==> config.mk <==
export PLATFORM = asap7
export DESIGN_NAME = sync_fifo_param_flat
export DESIGN_NICKNAME = d
export VERILOG_FILES = /design/src/rtl/sync_fifo_param_if.sv /design/src/rtl/sync_fifo_param.sv /design/src/flat_wrapper.sv
export SDC_FILE = /design/constraint.sdc
export NUM_CORES = 1
export LEC_CHECK = 0
export BUFFER_PORTS_ARGS = -buffer_cell BUFx4_ASAP7_75t_R
export CORE_MARGIN = 0.5
export CORE_UTILIZATION = 31
export CORNER = TC
export CTS_BUF_LIST = BUFx4_ASAP7_75t_R
export CTS_CLUSTER_DIAMETER = 8
export CTS_CLUSTER_SIZE = 25
export DETAILED_ROUTE_END_ITERATION = 10
export GPL_TIMING_DRIVEN = 1
export SETUP_SLACK_MARGIN = 5.0
export SLEW_MARGIN = 20
export SYNTH_ARGS = -nofsm -noshare
export SYNTH_HDL_FRONTEND = slang
export SYNTH_SLANG_ARGS = --single-unit
==> constraint.sdc <==
# times in ps, capacitances in fF
create_clock -name clk -period 300 [get_ports clk]
set_input_delay 45 -clock clk [delete_from_list [all_inputs] [get_ports clk]]
set_output_delay 45 -clock clk [all_outputs]
set_load 10 [all_outputs]
==> src/rtl/sync_fifo_param_if.sv <==
// Purpose: groups the request, data and status signals of sync_fifo_param into one bundle.
// Latency: none; this file only declares wires and the two directions of use.
// Backpressure: the full/empty status travels back through this bundle; the FIFO drops requests that are blocked.
// Ports: master = producer/consumer side (drives w_en, w_data, r_en, err_clr);
//        slave  = FIFO side (drives r_data, r_valid, count and all status flags).
interface sync_fifo_param_if #(
    parameter int DATA_WIDTH = 32,
    parameter int ADDR_WIDTH = 3
);
    logic                  w_en;
    logic [DATA_WIDTH-1:0] w_data;
    logic                  r_en;
    logic                  err_clr;
    logic [DATA_WIDTH-1:0] r_data;
    logic                  r_valid;
    logic                  full;
    logic                  empty;
    logic                  almost_full;
    logic                  almost_empty;
    logic [ADDR_WIDTH:0]   count;
    logic                  overflow;
    logic                  underflow;

    modport master (
        output w_en, w_data, r_en, err_clr,
        input  r_data, r_valid, full, empty, almost_full, almost_empty,
               count, overflow, underflow
    );

    modport slave (
        input  w_en, w_data, r_en, err_clr,
        output r_data, r_valid, full, empty, almost_full, almost_empty,
               count, overflow, underflow
    );
endinterface

==> src/rtl/sync_fifo_param.sv <==
// Purpose: parametrised single-clock FIFO with a registered occupancy count, almost-full/almost-empty
//          thresholds, sticky overflow/underflow flags and a selectable standard or FWFT read port.
// Latency: the write is visible 1 cycle later. In standard mode read data arrives 1 cycle after r_en.
//          In FWFT mode the head word shows continuously.
// Backpressure: a write while full and a read while empty are dropped. The drop sets a sticky error flag.
// Ports: clk, reset (synchronous, active-high); bus (slave modport) carries w_en/w_data/r_en/err_clr in
//        and r_data/r_valid/full/empty/almost_full/almost_empty/count/overflow/underflow out.
module sync_fifo_param #(
    parameter int DATA_WIDTH = 32,
    parameter int ADDR_WIDTH = 3,
    parameter int FWFT       = 0,
    parameter int AF_THRESH  = (1 << ADDR_WIDTH) - 1,
    parameter int AE_THRESH  = 1
) (
    input  logic             clk,
    input  logic             reset,
    sync_fifo_param_if.slave bus
);
    localparam int CW    = ADDR_WIDTH + 1;
    localparam int DEPTH = 1 << ADDR_WIDTH;

    localparam logic [ADDR_WIDTH:0] DEPTH_C = CW'(DEPTH);
    localparam logic [ADDR_WIDTH:0] AF_C    = CW'(AF_THRESH);
    localparam logic [ADDR_WIDTH:0] AE_C    = CW'(AE_THRESH);
    localparam logic [ADDR_WIDTH:0] ONE_C   = CW'(1);

    // Each pointer has one extra MSB that acts as a wrap bit. Occupancy comes from the
    // separate count register, so the wrap bit only lets the pointers roll over cleanly.
    logic [ADDR_WIDTH:0] wp_q, wp_d;
    logic [ADDR_WIDTH:0] rp_q, rp_d;
    logic [ADDR_WIDTH:0] count_q, count_d;
    logic                overflow_q, overflow_d;
    logic                underflow_q, underflow_d;

    logic full, empty;
    logic wr_acc, rd_acc;
    logic [DATA_WIDTH-1:0] head;

    // Storage array. Its contents are never reset.
    logic [DATA_WIDTH-1:0] mem [DEPTH];

    assign full   = (count_q == DEPTH_C);
    assign empty  = (count_q == '0);
    // The flags are taken from the count before this edge. A read in the same cycle cannot
    // make room for a write into a full FIFO, and a same-cycle write cannot feed a read from
    // an empty one.
    assign wr_acc = bus.w_en && !full;
    assign rd_acc = bus.r_en && !empty;
    assign head   = mem[rp_q[ADDR_WIDTH-1:0]];

    always_comb begin
        wp_d        = wp_q;
        rp_d        = rp_q;
        count_d     = count_q;
        overflow_d  = overflow_q;
        underflow_d = underflow_q;

        if (wr_acc) begin
            wp_d = wp_q + ONE_C;
        end
        if (rd_acc) begin
            rp_d = rp_q + ONE_C;
        end

        case ({wr_acc, rd_acc})
            2'b10:   count_d = count_q + ONE_C;
            2'b01:   count_d = count_q - ONE_C;
            default: count_d = count_q;
        endcase

        // When a new error and err_clr arrive in the same cycle, the error wins so it is not lost.
        if (bus.w_en && full) begin
            overflow_d = 1'b1;
        end else if (bus.err_clr) begin
            overflow_d = 1'b0;
        end

        if (bus.r_en && empty) begin
            underflow_d = 1'b1;
        end else if (bus.err_clr) begin
            underflow_d = 1'b0;
        end
    end

    always_ff @(posedge clk) begin
        if (reset) begin
            wp_q        <= '0;
            rp_q        <= '0;
            count_q     <= '0;
            overflow_q  <= 1'b0;
            underflow_q <= 1'b0;
        end else begin
            wp_q        <= wp_d;
            rp_q        <= rp_d;
            count_q     <= count_d;
            overflow_q  <= overflow_d;
            underflow_q <= underflow_d;
        end
    end

    // Reset blocks the write so that no data lands during the reset cycle.
    always_ff @(posedge clk) begin
        if (!reset && wr_acc) begin
            mem[wp_q[ADDR_WIDTH-1:0]] <= bus.w_data;
        end
    end

    generate
        if (FWFT != 0) begin : g_fwft
            // The head word is always on the output, and r_en only acknowledges it.
            assign bus.r_data  = head;
            assign bus.r_valid = !empty;
        end else begin : g_std
            logic [DATA_WIDTH-1:0] r_data_q, r_data_d;
            logic                  r_valid_q, r_valid_d;

            always_comb begin
                r_data_d  = r_data_q;
                r_valid_d = 1'b0;
                if (rd_acc) begin
                    r_data_d  = head;
                    r_valid_d = 1'b1;
                end
            end

            always_ff @(posedge clk) begin
                if (reset) begin
                    r_data_q  <= '0;
                    r_valid_q <= 1'b0;
                end else begin
                    r_data_q  <= r_data_d;
                    r_valid_q <= r_valid_d;
                end
            end

            assign bus.r_data  = r_data_q;
            assign bus.r_valid = r_valid_q;
        end
    endgenerate

    assign bus.full         = full;
    assign bus.empty        = empty;
    assign bus.almost_full  = (count_q >= AF_C);
    assign bus.almost_empty = (count_q <= AE_C);
    assign bus.count        = count_q;
    assign bus.overflow     = overflow_q;
    assign bus.underflow    = underflow_q;
endmodule

==> src/flat_wrapper.sv <==
// flat-port wrapper written by rule: the top's interface ports become plain ports
module sync_fifo_param_flat 
#(
    parameter int DATA_WIDTH = 32,
    parameter int ADDR_WIDTH = 3,
    parameter int FWFT       = 0,
    parameter int AF_THRESH  = (1 << ADDR_WIDTH) - 1,
    parameter int AE_THRESH  = 1
)
  (clk, reset, bus_w_en, bus_w_data, bus_r_en, bus_err_clr, bus_r_data, bus_r_valid, bus_full, bus_empty, bus_almost_full, bus_almost_empty, bus_count, bus_overflow, bus_underflow);
  sync_fifo_param_if #(.DATA_WIDTH(DATA_WIDTH), .ADDR_WIDTH(ADDR_WIDTH)) bus_i ();
  input  logic clk;
  input  logic reset;
  input wire logic [$bits(bus_i.w_en)-1:0] bus_w_en;
  input wire logic [$bits(bus_i.w_data)-1:0] bus_w_data;
  input wire logic [$bits(bus_i.r_en)-1:0] bus_r_en;
  input wire logic [$bits(bus_i.err_clr)-1:0] bus_err_clr;
  output wire logic [$bits(bus_i.r_data)-1:0] bus_r_data;
  output wire logic [$bits(bus_i.r_valid)-1:0] bus_r_valid;
  output wire logic [$bits(bus_i.full)-1:0] bus_full;
  output wire logic [$bits(bus_i.empty)-1:0] bus_empty;
  output wire logic [$bits(bus_i.almost_full)-1:0] bus_almost_full;
  output wire logic [$bits(bus_i.almost_empty)-1:0] bus_almost_empty;
  output wire logic [$bits(bus_i.count)-1:0] bus_count;
  output wire logic [$bits(bus_i.overflow)-1:0] bus_overflow;
  output wire logic [$bits(bus_i.underflow)-1:0] bus_underflow;
  assign bus_i.w_en = bus_w_en;
  assign bus_i.w_data = bus_w_data;
  assign bus_i.r_en = bus_r_en;
  assign bus_i.err_clr = bus_err_clr;
  assign bus_r_data = bus_i.r_data;
  assign bus_r_valid = bus_i.r_valid;
  assign bus_full = bus_i.full;
  assign bus_empty = bus_i.empty;
  assign bus_almost_full = bus_i.almost_full;
  assign bus_almost_empty = bus_i.almost_empty;
  assign bus_count = bus_i.count;
  assign bus_overflow = bus_i.overflow;
  assign bus_underflow = bus_i.underflow;
  sync_fifo_param #(.DATA_WIDTH(DATA_WIDTH), .ADDR_WIDTH(ADDR_WIDTH), .FWFT(FWFT), .AF_THRESH(AF_THRESH), .AE_THRESH(AE_THRESH)) u_core (.clk(clk), .reset(reset), .bus(bus_i));
endmodule
# [Yosys cells after proc, flatten, opt, wreduce, memory -nomap -nowiden]
# Memory sizes are Yosys's and may differ from the RTL's. A register that Yosys moved wholly into a read port is not among the register bits.
# Cells that the tools add are included.
[classes] n_reduce_logical=12 eq_ne=3 mux=7 magnitude_cmp=2 n_addsub=4
[op_table] cell="$add A4 B1 Y4 const B" n=3
[op_table] cell="$pmux W4 S2" n=1
[op_table] cell="$mux W1" n=6
[op_table] cell="$reduce_bool A2 Y1" n=3
[op_table] cell="$logic_and A1 B1 Y1" n=5
[op_table] cell="$eq A4 B4 Y1 const B" n=1
[op_table] cell="$ge A4 B3 Y1 const B" n=1
[op_table] cell="$le A4 B1 Y1 const B" n=1
[op_table] cell="$logic_not A4 Y1" n=1
[op_table] cell="$sub A4 B1 Y4 const B" n=1
[op_table] cell="$logic_not A1 Y1" n=3
[op_table] cell="$eq A2 B1 Y1 const B" n=1
[op_table] cell="$eq A2 B2 Y1 const B" n=1
[word_totals] register_bits=15 ramBits=256 input_bits=37 memories=1 word_cells=35
[mem_list] name="u_core.mem" words=8 width=32 read_ports=1 rd_clocked_by_memory_dff=1 wr=1 line_no="sync_fifo_param.sv:40" rtl="logic [DATA_WIDTH-1:0] mem [DEPTH];"

# [Longest topological paths before layout]
# Gate-level depths: netlist of the first run.
[depth] depth_word=6 mapped_depth=8

# [Worst setup path after synthesis of the first run]
# OpenSTA, ideal clock, no wires.
[synth_timing] path_type="register to register" start="register u_core.count_q[0], in the netlist u_core.bus.count[0]" end="memory u_core.mem[3][21]" slack_ps=24.2 period_less_slack_ps=275.8 path_stages_with_launch=9 arrival_time_ps=255.8 path_cell_list="DFFHQNx1 -> BUFx4f -> INVx3 -> OA31x2 -> BUFx3 -> BUFx4f -> BUFx3 -> AND3x1 -> AO21x1"
[synth_via] elab_chain_cells=6
[synth_lines] element="from (decl)" line_no="sync_fifo_param.sv:31" rtl="logic [ADDR_WIDTH:0] count_q, count_d;"
[synth_lines] element="from (signal assigned)" line_no="sync_fifo_param.sv:95" rtl="count_q <= count_d;"
[synth_lines] element="$eq A4 B4 Y1" line_no="sync_fifo_param.sv:42" rtl="assign full = (count_q == DEPTH_C);"
[synth_lines] element="$logic_not A1 Y1" line_no="sync_fifo_param.sv:47" rtl="assign wr_acc = bus.w_en && !full;"
[synth_lines] element="$logic_and A1 B1 Y1" line_no="sync_fifo_param.sv:47"
[synth_lines] element="$logic_and A1 B1 Y1" line_no="sync_fifo_param.sv:103" rtl="if (!reset && wr_acc) begin"
[synth_lines] element="$mux W1" line_no="sync_fifo_param.sv:103"
[synth_lines] element="$mux W1 (implied by the code)" line_no="sync_fifo_param.sv:104" rtl="mem[wp_q[ADDR_WIDTH-1:0]] <= bus.w_data;"
[synth_lines] element="to (decl)" line_no="sync_fifo_param.sv:40"
# Every way passes these cells.

# [Worst setup path in the final report of the first run]
[layout_timing] start="register u_core.count_q[0], in the netlist u_core.bus.count[0]" end="output port bus_almost_full"
[layout_via] elab_chain_cells=1
[layout_lines] element="$ge A4 B3 Y1" line_no="sync_fifo_param.sv:143" rtl="assign bus.almost_full = (count_q >= AF_C);"
[layout_lines] element="to (decl)" line_no="flat_wrapper.sv:22" rtl="output wire logic [$bits(bus_i.almost_full)-1:0] bus_almost_full;"
# Every way passes these cells.

==> results of run 1 <==
power by group:
group	leakage, µW	switching [µW]	internal (µW)
sequential	0.0677	105	1520
clock	0.00671	502	221
combinational	0.151	445	431
total	0.226	1050	2180
cells in the mapped netlist, types with 4 or more instances:
cell,count
INVx1,299
BUFx6f,7
AO21x1,129
BUFx3,23
BUFx2,135
OA21x2,98
AND2x2,8
AND3x1,46
BUFx4f,4
DFFHQNx1,301
OA211x2,130
AOI21x1,7
AO32x1,33
NOR2x1,35
AO21x2,29
OR4x1,98
AND4x1,131
OR3x1,75
NAND2x1,134
OAI21x1,4
stage by stage:
step | TNS (ps) | cells | setup slack (ps) | hold slack [ps]
2_1_floorplan | 0 | 1739 | 24.2 | 52.3
3_3_place_gp | 0 | 1956 | 3.58 | 53.6
3_5_place_dp | -0.602 | 1956 | -0.216 | 54.0
4_1_cts | -44.1 | 2087 | -13.5 | 0.0338
5_1_grt | -75.4 | 2121 | -22.6 | 0.106
6_report | -20.3 | 2121 | -8.77 | 7.14
cell type report:
class                   count  area (µm²)  area share [%]
clock inverters            21        4.59            1.93
inverters                 301        13.3            5.58
flip-flops and latches    301        87.9            37.0
well taps                 241        7.03            2.96
repair buffers            261        26.0            10.9
clock buffers              27        2.76            1.16
multi-input cells         969        96.2            40.5
logic make-up after synthesis:
| group | Yosys count | synth area share, % |
|---|---|---|
| buffers and inverters | 470 | 12.6 |
| AO/OA/AOI/OAI | 433 | 21.5 |
| flip-flops | 301 | 41.8 |
| XOR/XNOR | 3 | 0.229 |
| AND/OR/NAND/NOR | 532 | 23.8 |
tightest hold or removal path, stage by stage:
cell	delay [ps]
BUFx2	15
BUFx4	29
AND4x1	19
AO21x1	17
path summary, 6_finish.rpt:
| path | endpoint | cells past startpoint |
|---|---|---|
| max | bus_almost_full | 4 |
| min | u_core.mem[4][2]$_DFFE_PP_ | 4 |
| max reg2reg | u_core.mem[0][28]$_DFFE_PP_ | 7 |
| min reg2reg | u_core.mem[2][9]$_DFFE_PP_ | 1 |
layer usage:
metal / part of all wire [%] / global-route usage, %
M7: 0 / 0
M6: 0 / 0
M5: 1.6 / 1.24
M4: 11 / 2.05
M3: 48 / 18.5
M2: 39 / 22.3
state kept, by name, summed over array words and instances, names as in the netlist:
name / cells
u_core.bus.count: 4
u_core.rp_q: 3
u_core.bus.r_valid: 1
u_core.bus.overflow: 1
u_core.mem: 256
u_core.bus.underflow: 1
u_core.bus.r_data: 32
u_core.wp_q: 3
what timing repair did:
| item | 4_1_cts | 5_1_grt |
|---|---|---|
| hold buffers | 72 | 21 |
| pin swaps | 2 | 5 |
| setup endpoints to repair | 31 | 227 |
| gates cloned | 0 | 4 |
| setup buffers | 11 | 9 |
| resized for setup | 23 | 16 |
| endpoints found under the hold margin | 260 | 34 |
==> metrics.yaml, run 1 <==
cts:
  clk_latency_ps: 110
  cts_tree: "built"
  cts-htree-levels: 1
  path_clk_slew_ps: 33
  clk_path_buf_depth: 3
  cts.sinks: 301
  numCtsBuffers: 26
  root_buffer: "BUFx4"
place:
  port_buffers: 79
  place_area_um2: 220
  hpwl_mm: 3.09
  place.gp.congestion: 0.529
final_layout:
  drive_above_1_share_pct: 31.8
  nets: 1897
  final_cell_area_um2: 238
  final_cell_mix: "297 x DFFHQNx1, 296 x INVx1, 133 x NAND2x1, 130 x AND4x1, 130 x OA211x2"
  n_fill_cell: 3232
  n_antenna_cell: 0
  final_common_cell: "DFFHQNx1"
  fin_util_pct: 35.3
  area_delta_synth_final_pct: 13.2
timing:
  period_share_pct: 103
  fin_skew_ps: 13.2
  worst_slack_ps: -8.77
  setup_violations: 4
  hold_violations: 0
  fmax_mhz: 3240
  finalMaxSlewViolations: 0
  maxSlewHeadroom_pct: 46.3
  min_period_ps: 309
  rsz0062_at_grt: "true"
  worst_pin_slew_ps: 172
route:
  via_count: 16700
  drt-total-wl_mm: 5.83
  wire_per_inst_um: 2.75
  drc: 0
  drt-m2-wl_mm: 2.28
  route.m3.wl_mm: 2.82
  first_iter_violations: 346
  ant_nets: 0
  drt-pass1-iter-count: 4
  dr_wl_m4_um: 637
  via_per_inst: 7.88
grt:
  track_usage_pct: 9.08
  grt_pass1_vias: 14600
  grt_pass1_wl_mm: 8.39
  grt_max_degree: 124
  gr-total-overflow: 0
floorplanning:
  start_util_pct: 31.2
  num_rows: 96
  fp.dieW_um: 27.0
  ioPinCount: 80
  core_um2: 673
  dieArea_um2: 730
  die_height_um: 27.0
synthesis:
  syn_area_um2: 210
  synth_top_cell_by_area: "DFFHQNx1"
  synth_cell_types: 31
  synth.area.top_cells: "DFFHQNx1 42%, OA211x2 7.2%, AND4x1 6.4%"
  ys_ff_latch: 301
  ys_warn_count: 1
  yosysSeqAreaShare_pct: 41.8
  postSynthCellCount: 1739
  ys_async_sr_fraction_pct: 0
  synth-main-ff-cell: "DFFHQNx1"
  synth_top_area_share_pct: 41.8
  avgSynthCellArea_um2: 0.121
  synth_nets: 1776
critical_path:
  cp.arrival_ps: 264
  timing.rr.start: "u_core.bus.count[2]$_SDFFE_PP0P_"
  worst-path-buf-inv: 2
  worstSetupPathType: "register to primary output"
  crit_family: "flip-flops"
  worst-path-max-fanout: 6
  end_kind: "primary output"
  max_stage_delay_ps: 62
  startpoint: "u_core.bus.count[0]$_SDFFE_PP0P_"
  crit_chain: "BUFx6f -> OR3x1 -> NAND2x1 -> BUFx6f"
  cp.required_ps: 255
  critPathSlowestCell: "DFFHQNx1"
  startpoint_type: "register"
  path_common_cell: "BUFx6f"
  rrSetupSlack_ps: -0.09
flow_run:
  drv_cap: 0
run_status:
  status: "finished, violations left"
  violations: "setup timing"
hold_path:
  hold_path.class: "primary input to register"
  hp-start: "bus_w_data[2]"
power:
  power.leakage_uw: 0.226
  pwr_density_cell_mw_per_mm2: 13600
  finalPower_uw: 3230
  ir_drop_v: 0.00387
(Power assumes the default switching activity.)
==> inputs of run 2 (changes only) <==
Settings changed: PLACE_DENSITY_LB_ADDON set to 0.25.
==> run 2 against run 1 <==
The flow still finishes with violations (setup timing). Fmax down 2.7%. Largest power group unchanged. First-iteration DRC count up 13%. Routed wire length up 0.94%. Via count down 1.1%. Cell count about the same. Die area unchanged. Sequential cell count unchanged.
==> metrics.yaml, run 2 (synthesized netlist as in run 1, its figures left out) <==
critical_path:
  cp.arrival_ps: 272
  worst-path-max-fanout: 4
  worstSetupPathType: "register to primary output"
  end_kind: "primary output"
  startpoint_type: "register"
  cp.required_ps: 255
place:
  place.gp.congestion: 0.538
  port_buffers: 79
  hpwl_mm: 3.29
  dp_cells: 1965
route:
  via_count: 16500
  drc: 0
  route.m3.wl_mm: 2.86
  drt-pass1-iter-count: 4
  via_per_inst: 7.80
  drt-total-wl_mm: 5.89
  ant_nets: 0
  first_iter_violations: 392
  dr_wl_m4_um: 436
  wire_per_inst_um: 2.78
  drt-m2-wl_mm: 2.49
final_layout:
  final_cell_mix: "297 x INVx1, 296 x DFFHQNx1, 134 x NAND2x1, 130 x AND4x1, 130 x OA211x2"
  fin_util_pct: 34.9
  area_delta_synth_final_pct: 11.9
  largest_reg_flops: 256
  n_antenna_cell: 0
  fin_cells: 2119
  drive_above_1_share_pct: 31.7
  final_common_cell: "INVx1"
  nets: 1895
timing:
  fin_skew_ps: 12.0
  finalMaxSlewViolations: 0
  fmax_mhz: 3150
  maxSlewHeadroom_pct: 51.5
  rsz0062_at_grt: "true"
  worst_slack_ps: -17.2
  min_period_ps: 317
  period_share_pct: 106
  hold_violations: 0
  setup_violations: 4
  hold_slack_ps: 8.86
  worst_pin_slew_ps: 155
power:
  finalPower_uw: 3150
  ir_drop_v: 0.00391
  pwr_density_cell_mw_per_mm2: 13400
  power.leakage_uw: 0.225
floorplanning:
  dieArea_um2: 730
  num_rows: 96
  ioPinCount: 80
  start_util_pct: 31.2
  core_um2: 673
  die_height_um: 27.0
  fp.dieW_um: 27.0
cts:
  cts.sinks: 301
  numCtsBuffers: 27
  root_buffer: "BUFx4"
  cts_tree: "built"
  clk_path_buf_depth: 3
  clk_latency_ps: 108
  path_clk_slew_ps: 32
  cts-htree-levels: 1
grt:
  grt_pass1_wl_mm: 8.66
  track_usage_pct: 9.43
  grt_pass1_vias: 14800
  grt_max_degree: 86
  gr-total-overflow: 0
flow_run:
  drv_cap: 0
hold_path:
  hold_path.class: "primary input to register"
run_status:
  violations: "setup timing"
  status: "finished, violations left"
## run 2: cell count changes in the layout (fill, tap and decap cells not counted), sizes merged
| cell | change |
|---|---|
| CKINVDC | -8 |
| INV | +5 |
| BUF | +2 |
| OA31 | -1 |
## run 2: path summary, 6_finish.rpt
check	start	endpoint	slack, ps	cells past startpoint
worst min-delay path	bus_w_data[23]	u_core.mem[7][23]$_DFFE_PP_	9	4
worst max register to register	u_core.bus.count[2]$_SDFFE_PP0P_	u_core.mem[2][1]$_DFFE_PP_	0.9	7
worst min register to register	u_core.mem[4][9]$_DFFE_PP_	u_core.mem[4][9]$_DFFE_PP_	54	1
worst max-delay path	u_core.bus.count[2]$_SDFFE_PP0P_	bus_full	-17	4
## run 2: metrics by stage
step	cell area [µm²]	setup slack [ps]	setup TNS [ps]
3_5_place_dp	220	13.2	0
3_3_place_gp	220	9.67	0
4_1_cts	233	-23.9	-76.3
2_1_floorplan	210	24.2	0
5_1_grt	235	-30.8	-116
6_report	235	-17.2	-50.1
## run 2: final cells by class
cell class	instances	area (µm²)
well taps	241	7.03
flip-flops and latches	301	87.9
clock inverters	18	1.88
inverters	301	13.3
fillers	3326	438
repair buffers	259	25.9
clock buffers	31	3.16
multi-input cells	968	95.9
## run 2: layer usage
layer	part of all wire, %	GRT usage, %
M2	42	23.6
M3	48	19.3
M4	7.4	1.47
M5	1.7	1.38
M6	0	0
M7	0	0
## run 2: worst max-delay path: stages (launching register included)
cell and delay, ps:
DFFHQNx2 70, BUFx6f 25, AND2x4 19, AND3x4 29
BUFx12f 20
## run 2: report_power, final
group | total [µW] | leakage, µW | internal, µW | switching (µW)
sequential | 1630 | 0.0677 | 1530 | 102
combinational | 874 | 0.152 | 430 | 443
clock | 650 | 0.00537 | 214 | 437
total | 3150 | 0.225 | 2170 | 982
## run 2: timing repair
item,in CTS,in global routing
pin swaps,3,6
resized for setup,26,15
endpoints found under the setup margin,8,29
setup buffers,9,5
hold endpoints to repair,257,24
cloned,0,1
hold buffers,78,12
